$ cat src/rtl/perf_snapshot_ctrl_pkg.sv
// perf_snapshot_ctrl_pkg: shared word type, register offsets, CTRL/STATUS bits and FSM states.
// Revision 1.0
`default_nettype none

package perf_snapshot_ctrl_pkg;

  typedef logic [15:0] lc3b_word;

  // Word offsets inside the 64-byte MMIO window
  localparam logic [4:0] PERF_CTRL_OFS = 5'd0;
  localparam logic [4:0] PERF_STAT_OFS = 5'd1;
  localparam logic [4:0] PERF_SNAP_OFS = 5'd2;

  localparam int CTRL_START_BIT = 0;
  localparam int CTRL_CLEAR_BIT = 1;
  localparam int STAT_BUSY_BIT  = 0;
  localparam int STAT_VALID_BIT = 1;

  typedef enum logic [1:0] {
    PS_IDLE  = 2'd0,
    PS_SCAN  = 2'd1,
    PS_CLEAR = 2'd2,
    PS_DONE  = 2'd3
  } perf_snap_state_t;

endpackage

`default_nettype wire

$ cat src/rtl/perf_snapshot_ctrl_if.sv
// perf_snapshot_ctrl_if: lc3b-style MMIO read/write/resp bus between the MEM stage and the controller.
// Revision 1.0
`default_nettype none

interface perf_snapshot_ctrl_if;
  import perf_snapshot_ctrl_pkg::*;

  logic [15:0] mem_address;
  logic        mem_read;
  logic        mem_write;
  lc3b_word    mem_wdata;
  lc3b_word    mem_rdata;
  logic        mem_resp;

  modport master (
    output mem_address, mem_read, mem_write, mem_wdata,
    input  mem_rdata, mem_resp
  );

  modport slave (
    input  mem_address, mem_read, mem_write, mem_wdata,
    output mem_rdata, mem_resp
  );

endinterface

`default_nettype wire

$ cat src/rtl/perf_snapshot_ctrl_mmio_slave.sv
// perf_snapshot_ctrl_mmio_slave: window decode, one-resp-per-request guard, registered resp/rdata, read mux.
// Revision 1.0
`default_nettype none

module perf_snapshot_ctrl_mmio_slave
  import perf_snapshot_ctrl_pkg::*;
#(
  parameter int          NUM_CTRS  = 12,
  parameter logic [15:0] BASE_ADDR = 16'hFF00,
  parameter int          SEL_W     = 4
) (
  input  logic                  clk,
  input  logic                  rst_n,
  perf_snapshot_ctrl_if.slave   bus,
  input  logic                  busy_i,
  input  logic                  valid_i,
  input  lc3b_word              snap_i [NUM_CTRS],
  output logic                  ctrl_start_o,
  output logic                  ctrl_clear_o
);

  logic       guard_q;
  logic       resp_q;
  lc3b_word   rdata_q;

  logic       in_window;
  logic       req;
  logic       is_snap;
  logic       snap_stall;
  logic       accept;
  logic [4:0] ofs;
  logic [4:0] snap_ofs;
  lc3b_word   rmux;

  logic        unused_addr_lsb;
  logic [13:0] unused_wdata_hi;
  assign unused_addr_lsb = bus.mem_address[0];
  assign unused_wdata_hi = bus.mem_wdata[15:2];

  assign ofs        = bus.mem_address[5:1];
  assign in_window  = (bus.mem_address[15:6] == BASE_ADDR[15:6]);
  assign req        = bus.mem_read | bus.mem_write;
  assign snap_ofs   = ofs - PERF_SNAP_OFS;
  assign is_snap    = (ofs >= PERF_SNAP_OFS) && (snap_ofs < 5'(NUM_CTRS));
  // Snapshot reads wait for the scan to finish so they never return a half-updated buffer
  assign snap_stall = is_snap && !bus.mem_write && busy_i;
  assign accept     = req && in_window && !guard_q && !snap_stall;

  assign ctrl_start_o = accept && bus.mem_write && (ofs == PERF_CTRL_OFS)
                        && bus.mem_wdata[CTRL_START_BIT];
  assign ctrl_clear_o = bus.mem_wdata[CTRL_CLEAR_BIT];

  always_comb begin
    rmux = '0;
    if (ofs == PERF_STAT_OFS) begin
      rmux[STAT_BUSY_BIT]  = busy_i;
      rmux[STAT_VALID_BIT] = valid_i;
    end else if (is_snap) begin
      rmux = snap_i[snap_ofs[SEL_W-1:0]];
    end
  end

  always_ff @(posedge clk or negedge rst_n) begin
    if (!rst_n) begin
      guard_q <= 1'b0;
      resp_q  <= 1'b0;
      rdata_q <= '0;
    end else begin
      resp_q  <= accept;
      rdata_q <= (accept && !bus.mem_write) ? rmux : '0;
      if (accept) begin
        guard_q <= 1'b1;
      end else if (!req) begin
        guard_q <= 1'b0;
      end
    end
  end

  assign bus.mem_resp  = resp_q;
  assign bus.mem_rdata = rdata_q;

endmodule

`default_nettype wire

$ cat src/rtl/perf_snapshot_ctrl.sv
// perf_snapshot_ctrl: scans the counter bank into a snapshot buffer, optionally clears it, serves it over MMIO.
// Revision 1.0
`default_nettype none

module perf_snapshot_ctrl
  import perf_snapshot_ctrl_pkg::*;
#(
  parameter int          NUM_CTRS  = 12,
  parameter logic [15:0] BASE_ADDR = 16'hFF00,
  parameter int          SEL_W     = 4
) (
  input  logic                clk,
  input  logic                rst_n,
  perf_snapshot_ctrl_if.slave mem,
  output logic [SEL_W-1:0]    ctr_sel,
  output logic                ctr_clear,
  input  logic [15:0]         ctr_value,
  output logic                busy
);

  localparam logic [SEL_W-1:0] LAST_IDX = SEL_W'(NUM_CTRS - 1);

  perf_snap_state_t state_q, state_d;
  logic [SEL_W-1:0] idx_q, idx_d;
  logic             valid_q, valid_d;
  logic             clr_mode_q, clr_mode_d;
  lc3b_word         snap_q [NUM_CTRS];
  lc3b_word         snap_d [NUM_CTRS];

  logic ctrl_start;
  logic ctrl_clear;

  perf_snapshot_ctrl_mmio_slave #(
    .NUM_CTRS  (NUM_CTRS),
    .BASE_ADDR (BASE_ADDR),
    .SEL_W     (SEL_W)
  ) u_mmio (
    .clk          (clk),
    .rst_n        (rst_n),
    .bus          (mem),
    .busy_i       (busy),
    .valid_i      (valid_q),
    .snap_i       (snap_q),
    .ctrl_start_o (ctrl_start),
    .ctrl_clear_o (ctrl_clear)
  );

  always_ff @(posedge clk or negedge rst_n) begin
    if (!rst_n) begin
      state_q    <= PS_IDLE;
      idx_q      <= '0;
      valid_q    <= 1'b0;
      clr_mode_q <= 1'b0;
      for (int i = 0; i < NUM_CTRS; i++) begin
        snap_q[i] <= '0;
      end
    end else begin
      state_q    <= state_d;
      idx_q      <= idx_d;
      valid_q    <= valid_d;
      clr_mode_q <= clr_mode_d;
      for (int i = 0; i < NUM_CTRS; i++) begin
        snap_q[i] <= snap_d[i];
      end
    end
  end

  always_comb begin
    state_d    = state_q;
    idx_d      = idx_q;
    valid_d    = valid_q;
    clr_mode_d = clr_mode_q;
    snap_d     = snap_q;
    ctr_sel    = '0;
    ctr_clear  = 1'b0;

    unique case (state_q)
      PS_IDLE: begin
        // Start requests while busy never reach here, so a running scan cannot restart
        if (ctrl_start) begin
          clr_mode_d = ctrl_clear;
          idx_d      = '0;
          valid_d    = 1'b0;
          state_d    = PS_SCAN;
        end
      end
      PS_SCAN: begin
        ctr_sel       = idx_q;
        snap_d[idx_q] = ctr_value;
        if (idx_q == LAST_IDX) begin
          idx_d   = '0;
          state_d = clr_mode_q ? PS_CLEAR : PS_DONE;
        end else begin
          idx_d = idx_q + SEL_W'(1);
        end
      end
      PS_CLEAR: begin
        ctr_sel   = idx_q;
        ctr_clear = 1'b1;
        if (idx_q == LAST_IDX) begin
          idx_d   = '0;
          state_d = PS_DONE;
        end else begin
          idx_d = idx_q + SEL_W'(1);
        end
      end
      PS_DONE: begin
        valid_d = 1'b1;
        state_d = PS_IDLE;
      end
      default: state_d = PS_IDLE;
    endcase
  end

  assign busy = (state_q != PS_IDLE);

endmodule

`default_nettype wire

$ cat src/flat_wrapper.sv
// flat-port wrapper written by rule: the top's interface ports become plain ports
module perf_snapshot_ctrl_flat import perf_snapshot_ctrl_pkg::*;
#(
  parameter int          NUM_CTRS  = 12,
  parameter logic [15:0] BASE_ADDR = 16'hFF00,
  parameter int          SEL_W     = 4
)
  (clk, rst_n, ctr_sel, ctr_clear, ctr_value, busy, mem_mem_address, mem_mem_read, mem_mem_write, mem_mem_wdata, mem_mem_rdata, mem_mem_resp);
  perf_snapshot_ctrl_if mem_i ();
  input  logic clk;
  input  logic rst_n;
  output logic [SEL_W-1:0] ctr_sel;
  output logic ctr_clear;
  input  logic [15:0] ctr_value;
  output logic busy;
  input wire logic [$bits(mem_i.mem_address)-1:0] mem_mem_address;
  input wire logic [$bits(mem_i.mem_read)-1:0] mem_mem_read;
  input wire logic [$bits(mem_i.mem_write)-1:0] mem_mem_write;
  input wire logic [$bits(mem_i.mem_wdata)-1:0] mem_mem_wdata;
  output wire logic [$bits(mem_i.mem_rdata)-1:0] mem_mem_rdata;
  output wire logic [$bits(mem_i.mem_resp)-1:0] mem_mem_resp;
  assign mem_i.mem_address = mem_mem_address;
  assign mem_i.mem_read = mem_mem_read;
  assign mem_i.mem_write = mem_mem_write;
  assign mem_i.mem_wdata = mem_mem_wdata;
  assign mem_mem_rdata = mem_i.mem_rdata;
  assign mem_mem_resp = mem_i.mem_resp;
  perf_snapshot_ctrl #(.NUM_CTRS(NUM_CTRS), .BASE_ADDR(BASE_ADDR), .SEL_W(SEL_W)) u_core (.clk(clk), .rst_n(rst_n), .mem(mem_i), .ctr_sel(ctr_sel), .ctr_clear(ctr_clear), .ctr_value(ctr_value), .busy(busy));
endmodule
$ cat config.mk
export PLATFORM = ihp-sg13g2
export DESIGN_NAME = perf_snapshot_ctrl_flat
export DESIGN_NICKNAME = d
export VERILOG_FILES = /design/src/rtl/perf_snapshot_ctrl_pkg.sv /design/src/rtl/perf_snapshot_ctrl_if.sv /design/src/rtl/perf_snapshot_ctrl_mmio_slave.sv /design/src/rtl/perf_snapshot_ctrl.sv /design/src/flat_wrapper.sv
export SDC_FILE = /design/constraint.sdc
export NUM_CORES = 1
export LEC_CHECK = 0
export CAP_MARGIN = 20
export CELL_PAD_IN_SITES_DETAIL_PLACEMENT = 1
export CELL_PAD_IN_SITES_GLOBAL_PLACEMENT = 1
export CORE_ASPECT_RATIO = 1.2
export CORE_MARGIN = 22
export CORE_UTILIZATION = 48
export DETAILED_ROUTE_END_ITERATION = 10
export DONT_BUFFER_PORTS = 1
export GPL_TIMING_DRIVEN = 0
export PLACE_DENSITY = 0.82
export SKIP_LAST_GASP = 1
export SLEW_MARGIN = 20
export SYNTH_ARGS = -nofsm -noshare
export SYNTH_HDL_FRONTEND = slang
export SYNTH_SLANG_ARGS = --single-unit
$ cat constraint.sdc
create_clock -name clk -period 1.2 [get_ports clk]
set_input_delay 0.06 -clock clk [delete_from_list [all_inputs] [get_ports clk]]
set_output_delay 0.06 -clock clk [all_outputs]
set_load 0.01 [all_outputs]
== Yosys cells after proc, flatten, opt, wreduce, memory -nomap -nowiden ==
Cells that the tools add are included.

* Register bits: 218
* Bits of input ports: 52
* Output and inout bits: 23
* Logic and storage cells: 87

* Add/sub/neg operators: 2
* Order comparisons: 5
* Equal/unequal tests: 10
* Mux-type cells: 24
* Bitwise logic cells: 3
* Reduce and logical (&&, ||, !) cells: 24

{| class="wikitable"
|+ Operators by type and width
! operator !! number
|-
| $bwmux W192 || 1
|-
| $mux W16 || 5
|-
| $bmux W16 S4 || 1
|-
| $demux W16 S4 || 1
|-
| $mux W14 || 1
|-
| $mux W4 || 3
|-
| $logic_and A1 B1 Y1 || 11
|-
| $eq A10 B10 Y1 const B || 1
|-
| $ge A5 B5 Y1 const B || 2
|-
| $not A4 Y5 || 2
|-
| $mux W2 || 4
|-
| $ne A2 B1 Y1 const B || 4
|-
| $pmux W2 S4 || 1
|-
| $pmux W4 S2 || 1
|-
| $reduce_and A2 Y1 || 3
|-
| $reduce_bool A2 Y1 || 3
|-
| $eq A5 B1 Y1 const B || 1
|-
| $ge A5 B2 Y1 const B || 1
|-
| $logic_not A5 Y1 || 1
|-
| $lt A5 B1 Y1 const B || 1
|-
| $lt A5 B4 Y1 const B || 1
|-
| $mux W1 || 5
|-
| $sub A5 B2 Y5 const B || 1
|-
| $add A4 B1 Y4 const B || 1
|-
| 9 further kinds || 12
|}

== Logic depth before layout (Yosys ltp) ==
Gate-level depths: netlist of run 1.

* Depth after elaboration: 12
* Mapped depth: 8
* Mapped depth without buffers: 5

== By module ==
Synthesis of run 1 repeated with hierarchy kept, for this count alone.

* Cell total of the unflattened synthesis: 660
* Area total of the unflattened synthesis: 18696.7 sq um

{| class="wikitable"
|+ By module, submodules not included
! module !! times used !! cells each !! area an instance (sq um) !! seq. area each (sq um)
|-
| perf_snapshot_ctrl || 1 || 501 || 14966.9 || 9797.8
|-
| perf_snapshot_ctrl_mmio_slave || 1 || 159 || 3729.8 || 881.8
|}

== Worst setup path before layout of run 1 ==
OpenSTA, ideal clock, no wires.

* Kind: flip-flop to flip-flop
* From: reg u_core.idx_q[2]
* To: reg u_core.snap_q[54] (netlist name)
* Setup time: 118 ps
* Arrival time: 959 ps
* Required time: 1082 ps
* Slack: 124 ps
* Stages on the path, launching flop included: 9
* Buffers on the path: 4
* Clock period less this slack: 1076 ps
* Cells stage by stage: dfrbpq_1 > buf_4 > nand2b_2 > or2_1 > buf_4 > or3_1 > buf_4 > buf_8 > mux2_1

* Longest elaborated chain between the ends: 6
* Elaborated cells between the ends (all ways): 7
* Classes of those cells: 2 x order compare; 3 x mux; 1 x bitwise; 1 x reduce/logical

{| class="wikitable"
|+ RTL lines
! element !! line !! text
|-
| start: declaration || perf_snapshot_ctrl.sv:24 || <nowiki>logic [SEL_W-1:0] idx_q, idx_d;</nowiki>
|-
| start signal: assignment || perf_snapshot_ctrl.sv:59 || <nowiki>idx_q <= idx_d;</nowiki>
|-
| $not A4 Y5 (implied by the code) (*) || perf_snapshot_ctrl.sv:89 || <nowiki>snap_d[idx_q] = ctr_value;</nowiki>
|-
| $ge A5 B5 Y1 (implied by the code) or $lt A5 B1 Y1 (tied branches) || perf_snapshot_ctrl.sv:89 ||
|-
| $logic_and A1 B1 Y1 (implied by the code) || perf_snapshot_ctrl.sv:89 ||
|-
| $mux W16 (implied by the code) || perf_snapshot_ctrl.sv:89 ||
|-
| $demux W16 S4 (*) || perf_snapshot_ctrl.sv:89 ||
|-
| $bwmux W192 (*) || perf_snapshot_ctrl.sv:89 ||
|-
| end signal: indexed assignment || perf_snapshot_ctrl.sv:63 || <nowiki>snap_q[i] <= snap_d[i];</nowiki>
|-
| end: declaration || perf_snapshot_ctrl.sv:27 || <nowiki>lc3b_word snap_q [NUM_CTRS];</nowiki>
|}

Every way passes the cells marked *; elsewhere a longest branch is shown, timed or not.
A chain may end at the register's enable or synchronous reset.

== Worst setup path after layout of run 1 ==
* From: reg u_core.state_q[1]
* To: reg u_core.snap_q[109] (netlist name)

* Longest elaborated chain between the ends: 1

{| class="wikitable"
|+ RTL lines
! element !! line !! text
|-
| start: declaration || perf_snapshot_ctrl.sv:23 || <nowiki>perf_snap_state_t state_q, state_d;</nowiki>
|-
| start signal: assignment || perf_snapshot_ctrl.sv:58 || <nowiki>state_q <= state_d;</nowiki>
|-
| $eq A2 B1 Y1 || perf_snapshot_ctrl.sv:77 || <nowiki>unique case (state_q)</nowiki>
|}

Every way passes these cells.

==> impl_metrics.yaml, run 1 <==
die:
  die_h_um: 257
  core-area_um2: 37500
  io_pins: 75
  taps: 0
  initial_utilization: 0.485
  die_area_um2: 57000
  dieWidth_um: 222
  num_rows: 56
clocking:
  clk_pin_slew_ns: 0.03
  clock_latency_ns: 0.31
  cts_root_buf: "buf_8"
  cts_tree: "done"
  clock-sinks: 218
  htreeDepth: 2
  cts_buffers: 33
  clk_path_buf_depth: 3
worst_setup_path:
  path_class: "reg2reg"
  path_max_fanout: 8
  crit_path_end_kind: "flip-flop"
  cp-start-kind: "flip-flop"
  arrival_ns: 1.46
  crit_required_ns: 1.38
power_and_ir_drop:
  p_switching_mw: 2.42
  seqPwrFrac: 0.604
  p_total_mw: 16.4
  leakage_nw: 1110
  ir_drop_v: 0.0113
  p_per_area_nw_per_um2: 749
  p_comb_frac: 0.039
  internal_power_mw: 14.0
  clockPowerShare: 0.357
  p_sw_frac: 0.147
route:
  dr.pass1.iters: 4
  drt_iter0_drc: 380
  vias: 6281
  ant_nets: 0
  drc_errors: 0
  wl_per_cell_um: 47.5
  wirelength_mm: 39.5
  via_per_inst: 7.56
global_route:
  antenna_found_initial: 0
  grt_pass1_wl_mm: 55.9
  use_metal2: 0.232
  grt_util_metal4: 0.00242
  grt_pass1_vias: 6682
  grt_start_max_net_pins: 219
  busiest_layer: "Metal2"
  grt_util_metal3: 0.130
  grt_usage: 0.0881
  overflow: 0
sta:
  skew_ns: 0.00672
  setup_viol: 73
  max_freq_mhz: 779
  min_period_over_period: 1.07
  relSlewSlack: 0.743
  fin_ws_ns: -0.0842
  report.final.slew_viol_count: 0
  final-hold-violation-count: 51
  worstMarginPinSlew_ns: 0.645
  period_needed_ns: 1.28
  rsz0062_at_grt: "true"
  drv_fanout: 1
  hold_ws_ns: -0.0987
  tns_ns: -2.08
layout:
  insertedDiodeCount: 0
  multiInputGateArea_um2: 6720
  final_util: 0.586
  syn_to_final_growth_pct: 20.8
  sequential_cell_area_um2: 10700
  drive_gt1_frac: 0.167
  nFillCells: 1949
  nets: 884
  finalNonFillerCells: 831
logic_synthesis:
  syn_area_per_cell_um2: 26.9
  ys_ff_latch: 218
  synthCells: 675
  synth_cell_types: 27
  yosysSeqAreaShare: 0.587
  syn_nets: 727
  yosysWarnings: 1
  synth_area_um2: 18200
status:
  violations: "negative hold slack, max-fanout violations, negative setup slack"
  status: "finished with violations"
placement:
  dp_cells: 719
  place_congestion: 0.496
  dp_hpwl_mm: 25.7
  port_buffers: 0
worst_hold_path:
  hold_class: "in2async"
run:
  maxCapViolCount: 0
[registers in the layout (all words and copies together) (netlist names)]
signal	count
u_core.u_mmio.guard_q	1
u_core.u_mmio.bus.mem_resp	1
u_core.u_mmio.bus.mem_rdata	16
u_core.state_q	2
u_core.idx_q	4
u_core.valid_q	1
u_core.clr_mode_q	1
u_core.snap_q	192
[synth_stat cells, drive strengths merged]
cell type / instances / share of area
mux4: 48 / 0.10
xnor2: 1 / 0.00080
nor2: 16 / 0.0064
nand4: 6 / 0.0036
nand2b: 8 / 0.0046
nor4: 3 / 0.0018
nand2: 17 / 0.0070
dfrbpq: 218 / 0.59
and2: 9 / 0.0045
xor2: 1 / 0.00080
a21oi: 22 / 0.011
or2: 7 / 0.0035
nor2b: 20 / 0.010
o21ai: 19 / 0.0095
inv: 5 / 0.0015
mux2: 194 / 0.19
nor3: 3 / 0.0023
a22oi: 3 / 0.0018
or3: 3 / 0.0021
nand3: 4 / 0.0020
buf: 68 / 0.045
[area by class of cell]
class / count / area share
flip-flops and latches: 218 / 0.487
multi-input cells: 384 / 0.306
repair buffers: 126 / 0.0864
clock buffers: 34 / 0.0653
plain buffers: 64 / 0.0543
inverters: 5 / 0.00124
[worst paths after layout]
check,startpoint,endpoint,slack [ns],cells past startpoint
max in group asynchronous,rst_n,u_core.snap_q[33],0.33,1
min in group clk,mem_mem_address[5],u_core.u_mmio.bus.mem_resp,0.03,4
worst max-delay path,u_core.state_q[1],u_core.snap_q[109],-0.08,9
worst max register to register,u_core.state_q[1],u_core.snap_q[109],-0.08,9
worst min-delay path,rst_n,u_core.snap_q[84],-0.1,0
worst min register to register,u_core.snap_q[62],u_core.snap_q[62],0.32,1
[metal layers]
metal   share of wire  wire, µm  vias to the layer above
Metal5              0         0                        -
Metal4          0.030      1200                        0
Metal3           0.41     16000                      128
Metal2           0.56     22300                     3167
Metal1              -         -                     2986
[power groups by stage]
stage | clock network (mW) | registers [mW] | logic [mW]
floorplan | 0 | 9.98 | 0.416
global placement | 0 | 9.99 | 0.495
detailed placement | 0 | 10.0 | 0.546
CTS | 5.85 | 9.92 | 0.609
global route | 6.10 | 9.94 | 0.679
finish | 5.88 | 9.93 | 0.639
[layout by cell type (no fill, tap or decap), types with 2 or more instances in the layout]
master / instances
nand2b_1: 4
dfrbpq_1: 215
dfrbpq_2: 3
mux4_1: 48
nand2_1: 12
nor3_2: 2
nor4_1: 2
nor2_2: 8
nand2_2: 5
nor2b_1: 19
buf_16: 52
and2_1: 9
dlygate4sd3_1: 25
buf_2: 16
buf_8: 36
nand4_1: 6
nand3_1: 4
a21oi_1: 22
nand2b_2: 4
or3_1: 3
inv_1: 5
buf_4: 10
nor2_1: 8
o21ai_1: 19
buf_1: 85
a22oi_1: 3
mux2_1: 194
or2_1: 6
[per-stage QoR]
step                      hold slack (ns)  instance area [µm²]  setup slack (ns)
after floorplan                     0.155                18200             0.124
after global placement              0.161                18200            -0.227
after detailed placement            0.164                18500            -0.689
after CTS                        0.000859                21000           -0.0580
after global routing             -0.00133                22000            -0.161
final                             -0.0987                22000           -0.0842
[critical path, cell delays in order (launching register included)]
cell,delay [ns]
dfrbpq_2,0.19
nand2b_2,0.15
nor2_2,0.13
nand2_2,0.10
buf_1,0.09
nor2_2,0.08
buf_8,0.11
buf_16,0.07
buf_16,0.07
mux2_1,0.16
[kinds of logic (layout without fill, tap and decap cells)]
logic type,after synthesis,after routing,synth area share
mux,242,242,0.294
flops,218,218,0.587
simple gates,96,96,0.0477
buf+inv,73,229,0.0469
compound gates,44,44,0.0222
xor+xnor,2,2,0.00160
[timing repair]
action / in CTS / in global routing
setup endpoints to repair: 139 / 152
setup buffers: 19 / 37
gates resized for setup: 90 / 45
hold buffers: 21 / 4
endpoints found under the hold margin: 68 / 10
pin swaps: 15 / 21
Note: power is estimated with default switching activity, not from simulation.
==> run 2: changes to the inputs <==
--- a/config.mk
+++ b/config.mk
@@ -6,15 +6,13 @@
 export NUM_CORES = 1
 export LEC_CHECK = 0
 export CAP_MARGIN = 20
-export CELL_PAD_IN_SITES_DETAIL_PLACEMENT = 1
-export CELL_PAD_IN_SITES_GLOBAL_PLACEMENT = 1
 export CORE_ASPECT_RATIO = 1.2
 export CORE_MARGIN = 22
 export CORE_UTILIZATION = 48
 export DETAILED_ROUTE_END_ITERATION = 10
 export DONT_BUFFER_PORTS = 1
 export GPL_TIMING_DRIVEN = 0
-export PLACE_DENSITY = 0.82
+export PLACE_DENSITY = 0.74
 export SKIP_LAST_GASP = 1
 export SLEW_MARGIN = 20
 export SYNTH_ARGS = -nofsm -noshare
==> impl_metrics.yaml, run 2 (same netlist as run 1, synthesis figures left out) <==
layout:
  nets: 884
  top_register: "u_core.snap_q"
  final_util: 0.584
  nFillCells: 1723
  final_common_cell: "dfrbpq_1"
  insertedDiodeCount: 0
  sequential_cell_area_um2: 10700
  finalNonFillerCells: 831
  multiInputGateArea_um2: 6710
  final_cell_mix: "dfrbpq_1, mux2_1, buf_1"
  largest_reg_flops: 192
  drive_gt1_frac: 0.161
  syn_to_final_growth_pct: 20.5
die:
  num_rows: 56
  io_pins: 75
  dieWidth_um: 222
  core-area_um2: 37500
  die_h_um: 257
  taps: 0
  die_area_um2: 57000
  initial_utilization: 0.485
route:
  dr.pass1.iters: 4
  via_per_inst: 7.49
  drc_errors: 0
  drt_iter0_drc: 455
  wirelength_mm: 36.5
  wl_per_cell_um: 43.9
  ant_nets: 0
  vias: 6223
global_route:
  grt_pass1_wl_mm: 52.1
  antenna_found_initial: 0
  grt_usage: 0.0814
  overflow: 0
  grt_pass1_vias: 6451
  grt_start_max_net_pins: 219
sta:
  min_period_over_period: 1.06
  report.final.slew_viol_count: 0
  rsz0062_at_grt: "true"
  setup_viol: 82
  drv_fanout: 0
  worstMarginPinSlew_ns: 0.523
  period_needed_ns: 1.27
  fin_ws_ns: -0.0678
  max_freq_mhz: 789
  final-hold-violation-count: 33
  skew_ns: 0.00886
  hold_ws_ns: -0.0992
  relSlewSlack: 0.791
power_and_ir_drop:
  ir_drop_v: 0.00673
  p_switching_mw: 2.37
  p_comb_frac: 0.037
  p_sw_frac: 0.144
  p_per_area_nw_per_um2: 748
  p_total_mw: 16.4
  seqPwrFrac: 0.606
  leakage_nw: 1180
  clockPowerShare: 0.357
  internal_power_mw: 14.0
clocking:
  htreeDepth: 2
  cts_root_buf: "buf_8"
  clock-sinks: 218
  clk_pin_slew_ns: 0.03
  cts_buffers: 33
  cts_tree: "done"
  clock_latency_ns: 0.30
  clk_path_buf_depth: 3
worst_setup_path:
  crit_path_end_kind: "flip-flop"
  regToRegStartpoint: "u_core.state_q[1]"
  path_class: "reg2reg"
  path_max_fanout: 5
  startpoint: "u_core.state_q[1]"
  arrival_ns: 1.45
  cp-start-kind: "flip-flop"
  crit_required_ns: 1.38
status:
  violations: "negative hold slack, negative setup slack"
  status: "finished with violations"
placement:
  dp_hpwl_mm: 24.4
  dp_cells: 720
  place_congestion: 0.495
  pre_cts_slack_ns: -0.673
  port_buffers: 0
run:
  maxCapViolCount: 0
worst_hold_path:
  hold_class: "in2async"
run 2: power by group through the flow:
stage / clock network [mW] / registers (mW) / logic, mW
4_1_cts: 5.86 / 9.92 / 0.599
5_1_grt: 6.10 / 9.94 / 0.645
3_5_place_dp: 0 / 10.0 / 0.539
3_3_place_gp: 0 / 9.99 / 0.493
2_1_floorplan: 0 / 9.98 / 0.416
6_report: 5.85 / 9.93 / 0.605
run 2: worst paths after layout:
| check | to | slack, ns | cells after the start |
|---|---|---|---|
| hold / removal | u_core.snap_q[19] | -0.1 | 0 |
| setup / recovery | u_core.snap_q[99] | -0.07 | 7 |
| max in group asynchronous | u_core.snap_q[112] | 1.00 | 0 |
| setup reg to reg | u_core.snap_q[99] | -0.07 | 7 |
| hold reg to reg | u_core.snap_q[57] | 0.31 | 1 |
| min in group clk | u_core.u_mmio.bus.mem_rdata[1] | 0.05 | 4 |
run 2: routing by layer:
metal	global-route usage	up-vias	wire [µm]
Metal4	0.00211	2	1320
Metal5	0	-	12
Metal1	-	2982	-
Metal2	0.212	3072	20200
Metal3	0.121	167	15000
run 2: area by class of cell:
cell class	instances	share of cell area
timing repair buffer	125	0.0861
inverter	5	0.00124
clock buffer	34	0.0654
multi-input combinational	384	0.306
buffer	65	0.0532
sequential	218	0.488
run 2: repair_timing:
| action | 4_1_cts | 5_1_grt |
|---|---|---|
| resized for setup | 78 | 48 |
| endpoints found under the hold margin | 67 | 0 |
| setup buffers | 17 | 42 |
| endpoints found under the setup margin | 124 | 136 |
| hold buffers | 21 | 0 |
| pin swaps | 13 | 27 |
run 2: stage by stage:
stage,instance area (µm²),setup TNS [ns]
2_1_floorplan,18200,0
3_3_place_gp,18200,-2.52
3_5_place_dp,18500,-39.89
4_1_cts,20900,-1.05
5_1_grt,21900,-7.64
6_report,21900,-1.68
run 2: critical path: stages (launching register included):
cell      delay, ns
dfrbpq_2       0.20
nand2b_2       0.16
nor2_2         0.12
nand2_2        0.11
nor2_2         0.09
buf_8          0.10
buf_1          0.16
mux2_1         0.20
==> run 3: changes to the inputs <==
--- a/config.mk
+++ b/config.mk
@@ -7,7 +7,7 @@
 export LEC_CHECK = 0
 export CAP_MARGIN = 20
 export CORE_ASPECT_RATIO = 1.2
-export CORE_MARGIN = 22
+export CORE_MARGIN = 24
 export CORE_UTILIZATION = 48
 export DETAILED_ROUTE_END_ITERATION = 10
 export DONT_BUFFER_PORTS = 1
==> constraint.sdc (replaced) <==
create_clock -name clk -period 1.2 [get_ports clk]
set_input_delay 0.06 -clock clk [delete_from_list [all_inputs] [get_ports clk]]
set_output_delay 0.06 -clock clk [all_outputs]
set_load 0.02 [all_outputs]
==> impl_metrics.yaml, run 3 (same netlist as run 1, synthesis figures left out) <==
power_and_ir_drop:
  p_comb_frac: 0.037
  leakage_nw: 1140
  internal_power_mw: 14.0
  ir_drop_v: 0.0109
  p_total_mw: 16.4
  p_switching_mw: 2.38
  seqPwrFrac: 0.605
  clockPowerShare: 0.357
  p_sw_frac: 0.145
  p_per_area_nw_per_um2: 734
die:
  core-area_um2: 36900
  taps: 0
  io_pins: 75
  die_area_um2: 58900
  initial_utilization: 0.492
  dieWidth_um: 226
  num_rows: 55
  die_h_um: 261
sta:
  relSlewSlack: 0.777
  period_needed_ns: 1.30
  setup_viol: 116
  report.final.slew_viol_count: 0
  fin_ws_ns: -0.100
  max_freq_mhz: 769
  final-hold-violation-count: 110
  skew_ns: 0.00879
  min_period_over_period: 1.08
  hold_ws_ns: -0.0844
  rsz0062_at_grt: "true"
  drv_fanout: 0
  worstMarginPinSlew_ns: 0.559
worst_setup_path:
  crit_required_ns: 1.33
  cp-start-kind: "flip-flop"
  r2r_slack_ns: -0.10
  crit_path_end_kind: "flip-flop"
  path_max_fanout: 8
  reg2reg_to: "u_core.u_mmio.bus.mem_rdata[14]"
  reg2regPathDepth: 10
  arrival_ns: 1.43
  path_class: "reg2reg"
  regToRegStartpoint: "u_core.state_q[0]"
route:
  wirelength_mm: 37.7
  drc_errors: 0
  dr.pass1.iters: 6
  drt_iter0_drc: 523
  ant_nets: 0
  wl_per_cell_um: 44.5
  via_per_inst: 7.43
  vias: 6296
clocking:
  clock_latency_ns: 0.31
  htreeDepth: 2
  clock-sinks: 218
  clk_path_buf_depth: 3
  cts_buffers: 33
  cts_root_buf: "buf_8"
  clk_pin_slew_ns: 0.03
  cts_tree: "done"
layout:
  top_register: "u_core.snap_q"
  multiInputGateArea_um2: 6740
  final_cell_mix: "dfrbpq_1, mux2_1, buf_1"
  final_common_cell: "dfrbpq_1"
  drive_gt1_frac: 0.176
  design_area_um2: 22300
  nets: 900
  nFillCells: 1610
  syn_to_final_growth_pct: 22.9
  insertedDiodeCount: 0
  finalNonFillerCells: 847
  largest_reg_flops: 192
  sequential_cell_area_um2: 10700
global_route:
  grt_pass1_vias: 6506
  antenna_found_initial: 0
  grt_start_max_net_pins: 219
  grt_usage: 0.0800
  grt_pass1_wl_mm: 53.5
  overflow: 0
status:
  violations: "negative hold slack, negative setup slack"
  status: "finished with violations"
worst_hold_path:
  hold_class: "in2async"
placement:
  place_congestion: 0.487
  pre_cts_slack_ns: -0.655
  dp_hpwl_mm: 24.5
  placed_cell_area_um2: 18500
  port_buffers: 0
  dp_cells: 720
run:
  maxCapViolCount: 0
==> run 3: cell types whose count changed in the layout (fill, tap and decap cells not counted), moves of 2 or more <==
cell,previous run,this run
buf_2,12,17
buf_16,52,60
and2_2,0,4
nand2b_2,3,5
buf_4,13,5
nand2_2,3,7
nand2b_1,5,3
nand2_1,14,10
buf_8,35,37
and2_1,9,5
buf_1,91,99
==> run 3: worst max path at each step <==
stage | start | endpoint | slack [ns] | cells after the start
6_report | u_core.state_q[0] | u_core.u_mmio.bus.mem_rdata[14] | -0.10 | 10
5_1_grt | u_core.u_mmio.guard_q | u_core.u_mmio.bus.mem_rdata[0] | -0.22 | 7
4_1_cts | u_core.state_q[1] | u_core.u_mmio.bus.mem_rdata[14] | -0.07 | 8
3_5_place_dp | mem_mem_address[1] | u_core.u_mmio.bus.mem_rdata[14] | -0.65 | 8
3_3_place_gp | u_core.state_q[0] | u_core.u_mmio.bus.mem_rdata[14] | -0.22 | 7
2_1_floorplan | u_core.state_q[1] | u_core.idx_q[1] | 0.11 | 6
==> run 3: what timing repair did <==
action	in CTS	in global routing
setup buffers	30	50
hold endpoints to repair	66	0
gates cloned	0	0
resized for setup	92	69
pin swaps	18	18
hold buffers	22	0
setup endpoints to repair	134	166
==> run 3: layout make-up <==
| cell class | count | share of cell area |
|---|---|---|
| plain buffers | 61 | 0.0516 |
| clock buffers | 34 | 0.0641 |
| inverters | 5 | 0.00122 |
| multi-input cells | 384 | 0.301 |
| flip-flops and latches | 218 | 0.478 |
| repair buffers | 145 | 0.104 |
==> run 3: power by group through the flow <==
| stage | Sequential (mW) | Combinational (mW) | Clock (mW) |
|---|---|---|---|
| global route | 9.94 | 0.650 | 6.10 |
| global placement | 9.99 | 0.492 | 0 |
| finish | 9.92 | 0.614 | 5.86 |
| floorplan | 9.98 | 0.416 | 0 |
| CTS | 9.92 | 0.603 | 5.85 |
| detailed placement | 10.0 | 0.541 | 0 |
==> run 3: per-stage QoR <==
step                      setup TNS (ns)  utilization
after global placement             -2.61        0.492
after global routing              -13.16        0.605
after CTS                          -1.41        0.572
after floorplan                        0            -
after detailed placement          -39.54        0.501
final                              -3.37        0.605
==> run 3: routing by layer <==
layer | share of wire | global-route usage | routed length, µm
Metal2 | 0.56 | 0.209 | 21000
Metal3 | 0.41 | 0.120 | 15600
Metal4 | 0.029 | 0.000663 | 1080
Metal5 | 0 | 0 | 0
==> run 3: critical path: stages, from the launching register on <==
cell,delay [ns]
dfrbpq_2,0.20
or2_1,0.13
buf_8,0.10
or2_1,0.12
buf_1,0.08
nor3_2,0.11
buf_8,0.11
buf_16,0.07
buf_16,0.07
nand2_1,0.05
o21ai_1,0.08
